<file path="src/rtl/regfile_wb_arbiter.sv">
// regfile_wb_arbiter
// Shares the single register-file write port (wr/ad/rd) between NREQ
// write-back sources (ALU result, memory load, I/O input).
//
// Handshake: requester i drives req[i] together with its slices of req_ad and
// req_data and keeps all three stable until it observes gnt[i]=1 after a
// posedge. It may then drop req[i] or present a new request for the next edge.
// The current grantee is excluded from arbitration on the edge where gnt[i] is
// still high, so a single requester that keeps re-requesting is served every
// other cycle.
//
// All write-port outputs are registered on posedge clk. The register file
// samples them on the following negedge, so they are stable by then.
//
// Build option: define REGARB_FIXED_PRIO_EN to select fixed priority, where the
// lowest eligible index wins. There is no rotating pointer in that build. The
// default build uses round-robin arbitration.
module regfile_wb_arbiter #(
  parameter int NREQ = 3,
  parameter int DW   = 8,
  parameter int AW   = 2
) (
  input  logic                 clk,
  input  logic                 rst_n,
  input  logic [NREQ-1:0]      req,
  input  logic [NREQ*AW-1:0]   req_ad,
  input  logic [NREQ*DW-1:0]   req_data,
  input  logic                 addr_lock,
  output logic [NREQ-1:0]      gnt,
  output logic                 wr,
  output logic [AW-1:0]        ad,
  output logic [DW-1:0]        rd,
  output logic [(1<<AW)-1:0]   pend
);

  localparam int PW   = (NREQ > 1) ? $clog2(NREQ) : 1;
  localparam int NREG = 1 << AW;

  logic [NREQ-1:0] elig;
  logic            any_elig;
  logic            take;
  logic [PW-1:0]   win_idx;
  logic [NREQ-1:0] win_onehot;
  logic [AW-1:0]   win_ad;
  logic [DW-1:0]   win_data;

  // The current grantee is masked, so a source is never granted on two
  // consecutive edges for a request it has already been served.
  assign elig     = req & ~gnt;
  assign any_elig = |elig;

  // addr_lock blocks new grants only. Pending requests remain visible on pend.
  assign take = ~addr_lock & any_elig;

`ifdef REGARB_FIXED_PRIO_EN

  // Fixed priority: scan from the highest index down, so the lowest
  // eligible index is the last one written and therefore wins.
  always_comb begin
    win_idx = '0;
    for (int i = NREQ - 1; i >= 0; i--) begin
      if (elig[i]) win_idx = PW'(i);
    end
  end

`else

  logic [PW-1:0] rr_ptr;
  logic          rr_found;

  // Round-robin: search rr_ptr+1, rr_ptr+2, ... (mod NREQ) and take the
  // first eligible index found.
  always_comb begin
    win_idx  = rr_ptr;
    rr_found = 1'b0;
    for (int k = 1; k <= NREQ; k++) begin
      if (!rr_found && elig[(int'(rr_ptr) + k) % NREQ]) begin
        rr_found = 1'b1;
        win_idx  = PW'((int'(rr_ptr) + k) % NREQ);
      end
    end
  end

  // The pointer moves to the winner only when a grant is actually issued.
  // Its reset value of NREQ-1 gives req0 top priority on the first grant.
  always_ff @(posedge clk or negedge rst_n) begin
    if (!rst_n) begin
      rr_ptr <= PW'(NREQ - 1);
    end else if (take) begin
      rr_ptr <= win_idx;
    end
  end

`endif

  // Select the winner's destination register and data. The result is used
  // only when take=1, and take=1 implies win_idx is in range.
  always_comb begin
    win_onehot = '0;
    win_ad     = '0;
    win_data   = '0;
    for (int i = 0; i < NREQ; i++) begin
      if (win_idx == PW'(i)) begin
        win_onehot[i] = 1'b1;
        win_ad        = req_ad[i*AW +: AW];
        win_data      = req_data[i*DW +: DW];
      end
    end
  end

  // Registered write port. gnt and wr pulse for one cycle per grant.
  // ad and rd hold their last written values between grants.
  always_ff @(posedge clk or negedge rst_n) begin
    if (!rst_n) begin
      gnt <= '0;
      wr  <= 1'b0;
      ad  <= '0;
      rd  <= '0;
    end else if (take) begin
      gnt <= win_onehot;
      wr  <= 1'b1;
      ad  <= win_ad;
      rd  <= win_data;
    end else begin
      gnt <= '0;
      wr  <= 1'b0;
    end
  end

  // Pending-write mask for decode-stage stalls. A register is flagged while
  // any active, not-yet-granted request targets it. The mask ignores addr_lock.
  always_comb begin
    pend = '0;
    for (int i = 0; i < NREQ; i++) begin
      for (int r = 0; r < NREG; r++) begin
        if (req[i] && !gnt[i] && (req_ad[i*AW +: AW] == AW'(r))) begin
          pend[r] = 1'b1;
        end
      end
    end
  end

endmodule
</file>
<file path="config.mk">
export PLATFORM = ihp-sg13g2
export DESIGN_NAME = regfile_wb_arbiter
export DESIGN_NICKNAME = d
export VERILOG_FILES = /design/src/rtl/regfile_wb_arbiter.sv
export SDC_FILE = /design/constraint.sdc
export NUM_CORES = 1
export LEC_CHECK = 0
export CAP_MARGIN = 30
export CORE_UTILIZATION = 40
export CTS_BUF_LIST = sg13g2_buf_4 sg13g2_buf_8
export CTS_CLUSTER_SIZE = 7
export DETAILED_ROUTE_END_ITERATION = 7
export DONT_BUFFER_PORTS = 1
export SYNTH_ARGS = -nofsm -noshare
export SYNTH_HDL_FRONTEND = slang
export SYNTH_SLANG_ARGS = --single-unit
</file>
<file path="constraint.sdc">
create_clock -name clk -period 2.27 [get_ports clk]
set_clock_uncertainty 0.15 [all_clocks]
set_input_delay 0.3405 -clock clk [delete_from_list [all_inputs] [get_ports clk]]
set_output_delay 0.3405 -clock clk [all_outputs]
set_load 0.01 [all_outputs]
</file>
==> out/results.txt, run 1 <==
Multi-input gate area: 835 µm²
placed inst area: 1780 µm²
Tap Cells: 0
largest net degree at the start of global routing: 17
Bufs on Longest Clock Path: 2
Layout area overhead: 2.31%
PwrDens: 435 nW/µm²
Routability Congestion: 0.563
most common cell after layout, fill and taps aside: inv_1
Initial Utilization: 0.422
post-CTS resize count: 0
drt first pass iters: 4
Startpoint Class: flop
Synth cell types: 24
TritonCTS Buffers: 5
crit path capture type: flop
grt total ovfl: 0
vias per cell: 6.53
Final #Nets: 165
leakage power: 0.157 µW
Final TNS setup: 0 ns
WP data required: 2.17 ns
fin. max-slew vios: 0
die area: 10500 µm²
Total Power: 804 µW
TritonCTS Sinks: 16
initial antenna violation count: 0
Max transition margin: 0.892
# fillers: 279
unrepaired setup endpoints after global routing: no
outcome: finished clean
placed instance count: 122
per-cell routed wire length: 30.8 µm
GRT Total Usage: 0.0533
vias in the first global route: 822
Ys Warns: 1
fin cells: 127
area share of the largest cell type after synthesis: 0.433
later-pin clock latency in the skew report: 0.18 ns
first-pass GRT wire length: 5940 µm
n_diodes: 0
# port buffers: 0
Worst Hold Class: input port to flop
Worst-Margin Slew: 0.270 ns
Post-Syn Nets: 158
CTS Hold Buffers Added: 0
CTS tree: done
flip-flop and latch area: 784 µm²
WS Path Type: flop to flop
CP max-delay cell: buf_1
maximum vdd ir drop: 4860 µV
Clock transition at path regs: 0.04 ns
post-synthesis cell count: 122
Die Width: 102 µm
Seq/Total Area, Yosys: 0.433
Post-route DRC: 0
# Post-CTS Setup Buffers: 0
most frequent cells in the layout: inv_1, dfrbpq_1, a22oi_1, o21ai_1, mux2_1
Mean Syn Cell Area: 14.8 µm²
Util after Layout: 0.432
root buf cell: buf_4
area leader, netlist: dfrbpq_1
Top FF cell, synth: dfrbpq_1
post-route design area: 1850 µm²
row cnt: 17
top post-synthesis cells by area: dfrbpq_1, mux2_1, a22oi_1, inv_1, o21ai_1
I/O pins: 54
area of the mapped netlist: 1810 µm²
pins over their fanout limit: 0
layout cell share with drive strength beyond 1: 0.0709
endpoints failing hold: 0
crit-path cells: nand2b_2 > and2_2 > a22oi_1 > buf_1 > mux2_1 > o21ai_1
H-tree depth: 2
number of synthesized register bits: 16
Floorplan Core Area: 4290 µm²
max_cap viols: 0
worst-path fanout max: 8
final worst-path cycle share: 0.644
# setup viols final: 0
initial drt markers: 48
max incr delay on CP: 0.25 ns
Post-DP HPWL: 3250 µm
Post-DRT Antenna Nets: 0
Tmin final: 1.46 ns
Vias: 829
DIE HEIGHT: 102 µm
fmax: 684 MHz
WP data arrival: 1.36 ns
overall routed net length: 3920 µm
==> state kept, by name, summed over array words and instances, names as in the netlist <==
signal  flops
rr_ptr      2
gnt         3
wr          1
ad          2
rd          8
==> synth_stat cells (all sizes together) (2+ instances only) <==
cell type and instances:
and2 2, dfrbpq 16, a22oi 14, nor2b 3, nand3 8, o21ai 12, mux2 10, inv 24
nor3 2, a21o 2, nand2 8, a221oi 2, buf 4, nand2b 4, nor2 7
==> through the flow <==
| stage | hold WS [ns] | setup slack (ns) |
|---|---|---|
| after floorplan | 0.184 | 0.976 |
| after global placement | 0.213 | 0.765 |
| after detailed placement | 0.212 | 0.711 |
| after CTS | 0.0832 | 0.793 |
| after global routing | 0.0771 | 0.675 |
| final | 0.0834 | 0.809 |
==> critical path, delay by kind of cell, from the launching register on <==
kind | cells | cell delay, ns
buffers and inverters | 1 | 0.25
multiplexers | 1 | 0.22
AO/OA/AOI/OAI | 2 | 0.20
flip-flops | 1 | 0.20
AND/OR/NAND/NOR | 2 | 0.32
==> kinds of logic after synthesis <==
kind of cell	after synthesis	share of synthesized area
compound gates	31	0.179
mux	10	0.100
flops	16	0.433
simple gates	37	0.182
buf+inv	28	0.105
==> per-layer routing <==
metal / GRT usage / vias to the layer above / wire length [µm] / share of wire
Metal1: - / 438 / - / -
Metal2: 0.144 / 378 / 2200 / 0.56
Metal3: 0.0781 / 13 / 1660 / 0.42
Metal4: 0 / 0 / 55 / 0.014
Metal5: 0 / - / 0 / 0
==> final cells by class <==
cell class                      count  share of cell area
Multi-Input combinational cell     78               0.451
Inverter                           24              0.0706
Clock buffer                        5              0.0392
Sequential cell                    16               0.424
Timing Repair Buffer                4              0.0157
==> report_power, final <==
part / total (µW) / internal, µW / switching (µW)
registers: 513 / 468 / 45.1
clock network: 141 / 80.5 / 60.6
logic: 150 / 72.1 / 77.9
total: 804 / 621 / 184
==> final timing paths <==
| path | from | cells past startpoint | slack (ns) | endpoint |
|---|---|---|---|---|
| max in group asynchronous | rst_n | 0 | 1.84 | rd[2] |
| hold reg to reg | rd[0] | 2 | 0.21 | rd[0] |
| min in group asynchronous | rst_n | 0 | 0.11 | gnt[1] |
| setup reg to reg | gnt[2] | 6 | 0.81 | rd[7] |
| hold / removal | addr_lock | 1 | 0.08 | gnt[1] |
| setup / recovery | gnt[2] | 6 | 0.81 | rd[7] |
No activity file was read; power rests on OpenSTA's default activity.
==> inputs of run 2 (changes only) <==
Clock period 2.27 ns to 1.4 ns, I/O delays scaled along.
==> run 2 against run 1 <==
Compared with the run above:
- global-route usage hardly changed
- first-iteration DRC count is 110% higher
- sequential cell count stayed put
- critical path depth stayed put
- power is 65% higher
- largest cell class unchanged
==> out/results.txt, run 2 (synthesis gave the netlist of run 1 again) <==
outcome: finished clean (unchanged)
layout cell share with drive strength beyond 1: 0.0970 (was 0.0709)
# setup viols final: 0 (unchanged)
FF-to-FF path depth: 6 (unchanged)
Vias: 858 (was 829)
vias in the first global route: 866 (was 822)
n_diodes: 0 (unchanged)
crit path capture type: flop (unchanged)
Final #Nets: 172 (was 165)
drt first pass iters: 4 (unchanged)
Post-route DRC: 0 (unchanged)
Worst Hold Class: input port to flop (unchanged)
worst-path fanout max: 7 (was 8)
PwrDens: 681 nW/µm² (was 435 nW/µm²)
worst hold start: req_ad[4] (was addr_lock)
fmax: 761 MHz (was 684 MHz)
pins over their fanout limit: 0 (unchanged)
GRT Total Usage: 0.0538 (was 0.0533)
Flop pwr share: 0.625 (was 0.638)
reg-to-reg setup timing slack: 0.09 ns (was 0.81 ns)
Hold Crit Depth: 2 (was 1)
most frequent cells in the layout: inv_1, dfrbpq_1, a22oi_1, o21ai_1, mux2_1 (unchanged)
Floorplan Core Area: 4290 µm² (unchanged)
Worst-Margin Slew: 0.228 ns (was 0.270 ns)
max reg flops: 8 (unchanged)
Max transition margin: 0.909 (was 0.892)
Die Width: 102 µm (unchanged)
per-cell routed wire length: 30.0 µm (was 30.8 µm)
Clock transition at path regs: 0.03 ns (was 0.04 ns)
Initial Utilization: 0.422 (unchanged)
WP data arrival: 1.22 ns (was 1.36 ns)
Post-DRT Antenna Nets: 0 (unchanged)
Routability Congestion: 0.565 (was 0.563)
Int Power: 1020 µW (was 621 µW)
Tap Cells: 0 (unchanged)
Final TNS setup: 0 ns (unchanged)
later-pin clock latency in the skew report: 0.18 ns (about the same)
I/O pins: 54 (unchanged)
largest net degree at the start of global routing: 17 (unchanged)
first-pass GRT wire length: 6030 µm (was 5940 µm)
Clk network pwr share: 0.171 (was 0.176)
reg2reg start: gnt[0] (was gnt[2])
Post-DP HPWL: 3240 µm (was 3250 µm)
Bufs on Longest Clock Path: 2 (unchanged)
Startpoint Class: flop (unchanged)
DIE HEIGHT: 102 µm (unchanged)
initial drt markers: 102 (was 48)
Layout area overhead: 7.62% (was 2.31%)
H-tree depth: 2 (unchanged)
NetSw: 303 µW (was 184 µW)
row cnt: 17 (unchanged)
WS Path Type: flop to flop (unchanged)
Biggest register: rd (unchanged)
WP data required: 1.30 ns (was 2.17 ns)
CTS tree: done (unchanged)
logic gate share of total power: 0.203 (was 0.186)
overall routed net length: 4020 µm (was 3920 µm)
final worst-path cycle share: 0.938 (was 0.644)
max_cap viols: 0 (unchanged)
Sw Share: 0.228 (about the same)
r2r endpoint: rd[1] (was rd[7])
Hold EP: ad[0] (was gnt[1])
leakage power: 0.152 µW (was 0.157 µW)
maximum vdd ir drop: 2780 µV (was 4860 µV)
Tmin final: 1.31 ns (was 1.46 ns)
vias per cell: 6.40 (was 6.53)
TritonCTS Buffers: 5 (unchanged)
# port buffers: 0 (unchanged)
most common cell after layout, fill and taps aside: inv_1 (unchanged)
grt total ovfl: 0 (unchanged)
root buf cell: buf_4 (unchanged)
biggest regs: rd x8, gnt x3 (unchanged)
die area: 10500 µm² (unchanged)
TritonCTS Sinks: 16 (unchanged)
fin. max-slew vios: 0 (unchanged)
Worst Hold Slack: 0.00922 ns (was 0.0834 ns)
initial antenna violation count: 0 (unchanged)
endpoints failing hold: 0 (unchanged)
[run 2: changes by cell type in the layout (fill, tap and decap cells not counted)]
| cell | previous run | this run |
|---|---|---|
| buf_1 | 4 | 6 |
| buf_4 | 5 | 8 |
| dlygate4sd3_1 | 0 | 2 |
| nand2b_1 | 3 | 2 |
| nand2b_2 | 1 | 2 |
[run 2: final cells by class]
| class | instances | area, µm² |
|---|---|---|
| Multi-Input combinational cell | 78 | 840 |
| Fill cell | 276 | 2340 |
| Clock buffer | 5 | 72.6 |
| Sequential cell | 16 | 784 |
| Inverter | 24 | 131 |
| Timing Repair Buffer | 11 | 120 |
[run 2: critical path, stage by stage (launching register included)]
cell,delay [ns]
dfrbpq_1,0.21
nand2b_2,0.16
and2_2,0.12
a22oi_1,0.13
buf_4,0.17
mux2_1,0.17
o21ai_1,0.08
[run 2: layer usage]
metal,vias to the layer above,GRT usage,wire length [µm]
Metal2,374,0.146,2170
Metal1,457,-,-
Metal3,27,0.0785,1720
Metal4,0,0,131
Metal5,-,0,0
[run 2: power groups by stage]
stage	registers (µW)	logic, µW	clock network, µW
after global routing	841	302	248
after detailed placement	841	254	0
after floorplan	815	222	0
after global placement	839	249	0
final	830	270	227
after CTS	834	264	232
[run 2: how the worst max path moves through the flow]
stage          slack [ns]    end  startpoint  depth (start not counted)
2_1_floorplan        0.22  ad[1]      gnt[0]                          6
3_3_place_gp         0.11  rd[6]      gnt[0]                          6
3_5_place_dp         0.08  rd[5]      gnt[0]                          6
4_1_cts              0.07  rd[7]      gnt[0]                          6
5_1_grt             -0.01  rd[7]      gnt[0]                          6
6_report             0.09  rd[1]      gnt[0]                          6
[run 2: metrics by stage]
stage	setup WS [ns]	cells	utilization	power, µW	instance area, µm²
detailed placement	0.0841	124	0.423	1090	1810
global route	-0.00972	134	0.454	1390	1950
finish	0.0862	134	0.454	1330	1950
global placement	0.111	124	0.423	1090	1810
CTS	0.0715	131	0.448	1330	1920
floorplan	0.223	122	-	1040	1810
[run 2: timing repair]
action                                 4_1_cts  5_1_grt
setup endpoints to repair                    0        3
endpoints found under the hold margin       17        0
hold buffers                                 2        0
resized for setup                            0        1
setup buffers                                0        1
==> inputs of run 3 (changes only) <==
Settings changed: ABC_AREA set to 1.
==> run 3 against run 2 <==
Compared with the run above:
- the run now ends with negative setup slack unresolved
- non-clock buffer count rose by 39
- core utilization rose by 5.0 points
- global-route usage rose by 0.68 points
- final cell count rose by 88%
- first-iteration DRC count fell by 49%
- critical path depth rose by 6
- via count rose by 60%
- register-to-register slack got worse by 0.26 ns
- synthesized area rose by 32%
- highest routed layer unchanged
==> out/results.txt, run 3 <==
outcome: complete, but fails checks (was finished clean)
failing checks: negative setup slack
Floorplan Core Area: 5810 µm² (was 4290 µm²)
Metal4 WL: 107 µm (was 131 µm)
CP max-delay cell: dfrbpq_2 (was dfrbpq_1)
Clock transition at path regs: 0.04 ns (was 0.03 ns)
crit-path cells: xnor2_1 > nor2b_2 > nor2_2 > buf_1 > nand2_2 > nor2b_2 > nand2_2 > nor2b_2 > buf_8 > nor3_2 > nand2_1 > nand3_1 (was nand2b_2 > and2_2 > a22oi_1 > buf_4 > mux2_1 > o21ai_1)
WP buf/inv: 2 (was 1)
Metal2 wire length: 3180 µm (was 2170 µm)
Top FF cell, synth: dfrbpq_1 (unchanged)
fmax: 634 MHz (was 761 MHz)
fin. max-slew vios: 0 (unchanged)
area share of the largest cell type after synthesis: 0.329 (was 0.433)
most frequent cells in the layout: nand3_1, buf_1, nand2_1, inv_1, nor2_2 (was inv_1, dfrbpq_1, a22oi_1, o21ai_1, mux2_1)
max reg flops: 8 (unchanged)
# port buffers: 0 (unchanged)
Hold Crit Depth: 2 (unchanged)
kind of cell adding the most delay to the critical path: simple AND/OR/NAND/NOR gates (unchanged)
later-pin clock latency in the skew report: 0.18 ns (about the same)
per-cell routed wire length: 22.3 µm (was 30.0 µm)
Post-DP HPWL: 4450 µm (was 3240 µm)
WP depth: 12 (was 6)
fin cells: 252 (was 134)
CTS tree: done (unchanged)
Seq/Total Area, Yosys: 0.329 (was 0.433)
Critical Path Sink: rd[0] (was rd[1])
Vias: 1374 (was 858)
area of the mapped netlist: 2380 µm² (was 1810 µm²)
Startpoint Class: flop (unchanged)
top post-synthesis cells by area: dfrbpq_1, nand3_1, nand2_1, nor2_1, inv_1 (was dfrbpq_1, mux2_1, a22oi_1, inv_1, o21ai_1)
most instantiated cells after synthesis: nand3_1, nand2_1, nor2_1, inv_1, dfrbpq_1 (was inv_1, dfrbpq_1, a22oi_1, o21ai_1, mux2_1)
placed instance count: 228 (was 124)
layout cell share with drive strength beyond 1: 0.226 (was 0.0970)
crit path launch: rr_ptr[0] (was gnt[0])
root buf cell: buf_4 (unchanged)
most frequent cell after synthesis: nand3_1 (was inv_1)
row cnt: 20 (was 17)
Post-route DRC: 0 (unchanged)
largest net degree at the start of global routing: 17 (unchanged)
TritonCTS Buffers: 5 (unchanged)
drt first pass iters: 4 (unchanged)
FF-to-FF path depth: 12 (was 6)
post-synthesis cell count: 201 (was 122)
H-tree depth: 2 (unchanged)
reg-to-reg setup timing slack: -0.18 ns (was 0.09 ns)
Post-Syn Nets: 237 (was 158)
most frequent CP cell: nor2b_2
unrepaired setup endpoints after global routing: yes
Synth cell types: 23 (was 24)
Initial Utilization: 0.411 (was 0.422)
TritonCTS Sinks: 16 (unchanged)
pins over their fanout limit: 0 (unchanged)
first-pass GRT wire length: 8470 µm (was 6030 µm)
most common cell after layout, fill and taps aside: nand3_1 (was inv_1)
r2r endpoint: rd[0] (was rd[1])
WS Path Type: flop to flop (unchanged)
WP data arrival: 1.49 ns (was 1.22 ns)
Die Width: 112 µm (was 102 µm)
Bufs on Longest Clock Path: 2 (unchanged)
max_cap viols: 0 (unchanged)
final worst-path cycle share: 1.13 (was 0.938)
Tap Cells: 0 (unchanged)
setup ws final: -0.178 ns (was 0.0862 ns)
initial antenna violation count: 0 (unchanged)
# setup viols final: 15 (was 0)
biggest regs: rd x8, gnt x3 (unchanged)
Layout area overhead: 22.8% (was 7.62%)
worst-path fanout max: 7 (unchanged)
grt total ovfl: 0 (unchanged)
Post-DRT Antenna Nets: 0 (unchanged)
Ys Warns: 1 (unchanged)
number of synthesized register bits: 16 (unchanged)
DIE HEIGHT: 112 µm (was 102 µm)
Worst-Margin Slew: 0.227 ns (was 0.228 ns)
vias per cell: 5.45 (was 6.40)
crit path capture type: flop (unchanged)
Util after Layout: 0.504 (was 0.454)
die area: 12600 µm² (was 10500 µm²)
Worst Hold Slack: 0.00937 ns (was 0.00922 ns)
Biggest register: rd (unchanged)
n_diodes: 0 (unchanged)
Final #Nets: 287 (was 172)
Routability Congestion: 0.534 (was 0.565)
area leader, netlist: dfrbpq_1 (unchanged)
overall routed net length: 5610 µm (was 4020 µm)
Mean Syn Cell Area: 11.9 µm² (was 14.8 µm²)
Worst Hold Class: input port to flop (unchanged)
Tmin final: 1.58 ns (was 1.31 ns)
vias in the first global route: 1378 (was 866)
WP data required: 1.31 ns (was 1.30 ns)
max incr delay on CP: 0.21 ns (about the same)
reg2reg start: rr_ptr[0] (was gnt[0])
endpoints failing hold: 0 (unchanged)
initial drt markers: 52 (was 102)
I/O pins: 54 (unchanged)
Metal3 routed WL: 2320 µm (was 1720 µm)
GRT Total Usage: 0.0606 (was 0.0538)
Max transition margin: 0.909 (about the same)
## run 3: cell count changes after synthesis, moves of 2 or more
cell	previous run	this run
nand2_1	8	42
nand2_2	0	6
a22oi_1	14	0
nand2b_1	3	9
nor2_2	0	7
nor2_1	7	24
nor2b_1	1	10
inv_1	24	18
o21ai_1	12	2
inv_2	0	2
nand3_1	8	49
mux2_1	10	0
a221oi_1	2	0
## run 3: worst min-delay path by stage
stage,endpoint,slack (ns),start
2_1_floorplan,ad[0],0.16,rst_n
3_3_place_gp,rd[1],0.16,rst_n
3_5_place_dp,rd[1],0.17,rst_n
4_1_cts,rd[0],0.01,req_data[16]
5_1_grt,rd[0],0.02,req_data[16]
6_report,rd[0],0.009,req_data[16]
## run 3: kinds of logic (layout without fill, tap and decap cells)
logic type      count (synthesis)  after routing  share of synthesized area
buf+inv                        27             78                     0.0982
compound gates                  4              4                     0.0167
xor+xnor                        1              1                    0.00609
flops                          16             16                      0.329
simple gates                  153            153                      0.550
## run 3: timing repair
item	CTS	global route
pin swaps	9	18
setup endpoints to repair	14	15
setup buffers	7	6
hold buffers	1	0
endpoints found under the hold margin	16	0
resized for setup	12	19
cloned	0	0
## run 3: layer usage
layer,global-route usage,part of all wire,vias to the layer above
Metal5,0,0,-
Metal4,0,0.019,0
Metal3,0.0920,0.41,22
Metal2,0.159,0.57,603
Metal1,-,-,749
## run 3: per-stage QoR
step | instance area (µm²) | setup WS (ns) | TNS [ns]
6_report | 2930 | -0.178 | -2.09
5_1_grt | 2930 | -0.310 | -3.99
4_1_cts | 2760 | -0.118 | -1.09
3_5_place_dp | 2550 | -0.178 | -1.68
3_3_place_gp | 2550 | -0.120 | -1.16
2_1_floorplan | 2390 | 0.0109 | 0
## run 3: cell type report
class / count / area (µm²)
clock inverters: 3 / 16.3
flip-flops and latches: 16 / 787
inverters: 20 / 114
clock buffers: 5 / 72.6
multi-input cells: 158 / 1430
repair buffers: 50 / 508
fillers: 380 / 2880
## run 3: worst reg2reg max path, stage by stage, from the launching register on
cell and delay [ns]:
dfrbpq_2 0.21, xnor2_1 0.15, nor2b_2 0.07, nor2_2 0.11, buf_1 0.11, nand2_2 0.05
nor2b_2 0.09, nand2_2 0.07, nor2b_2 0.12, buf_8 0.09, nor3_2 0.11, nand2_1 0.07
nand3_1 0.04
Power of run 3 is left out: the tool's default activity adds up to more than one toggle a clock period on the data nets, which glitch-free logic cannot reach.
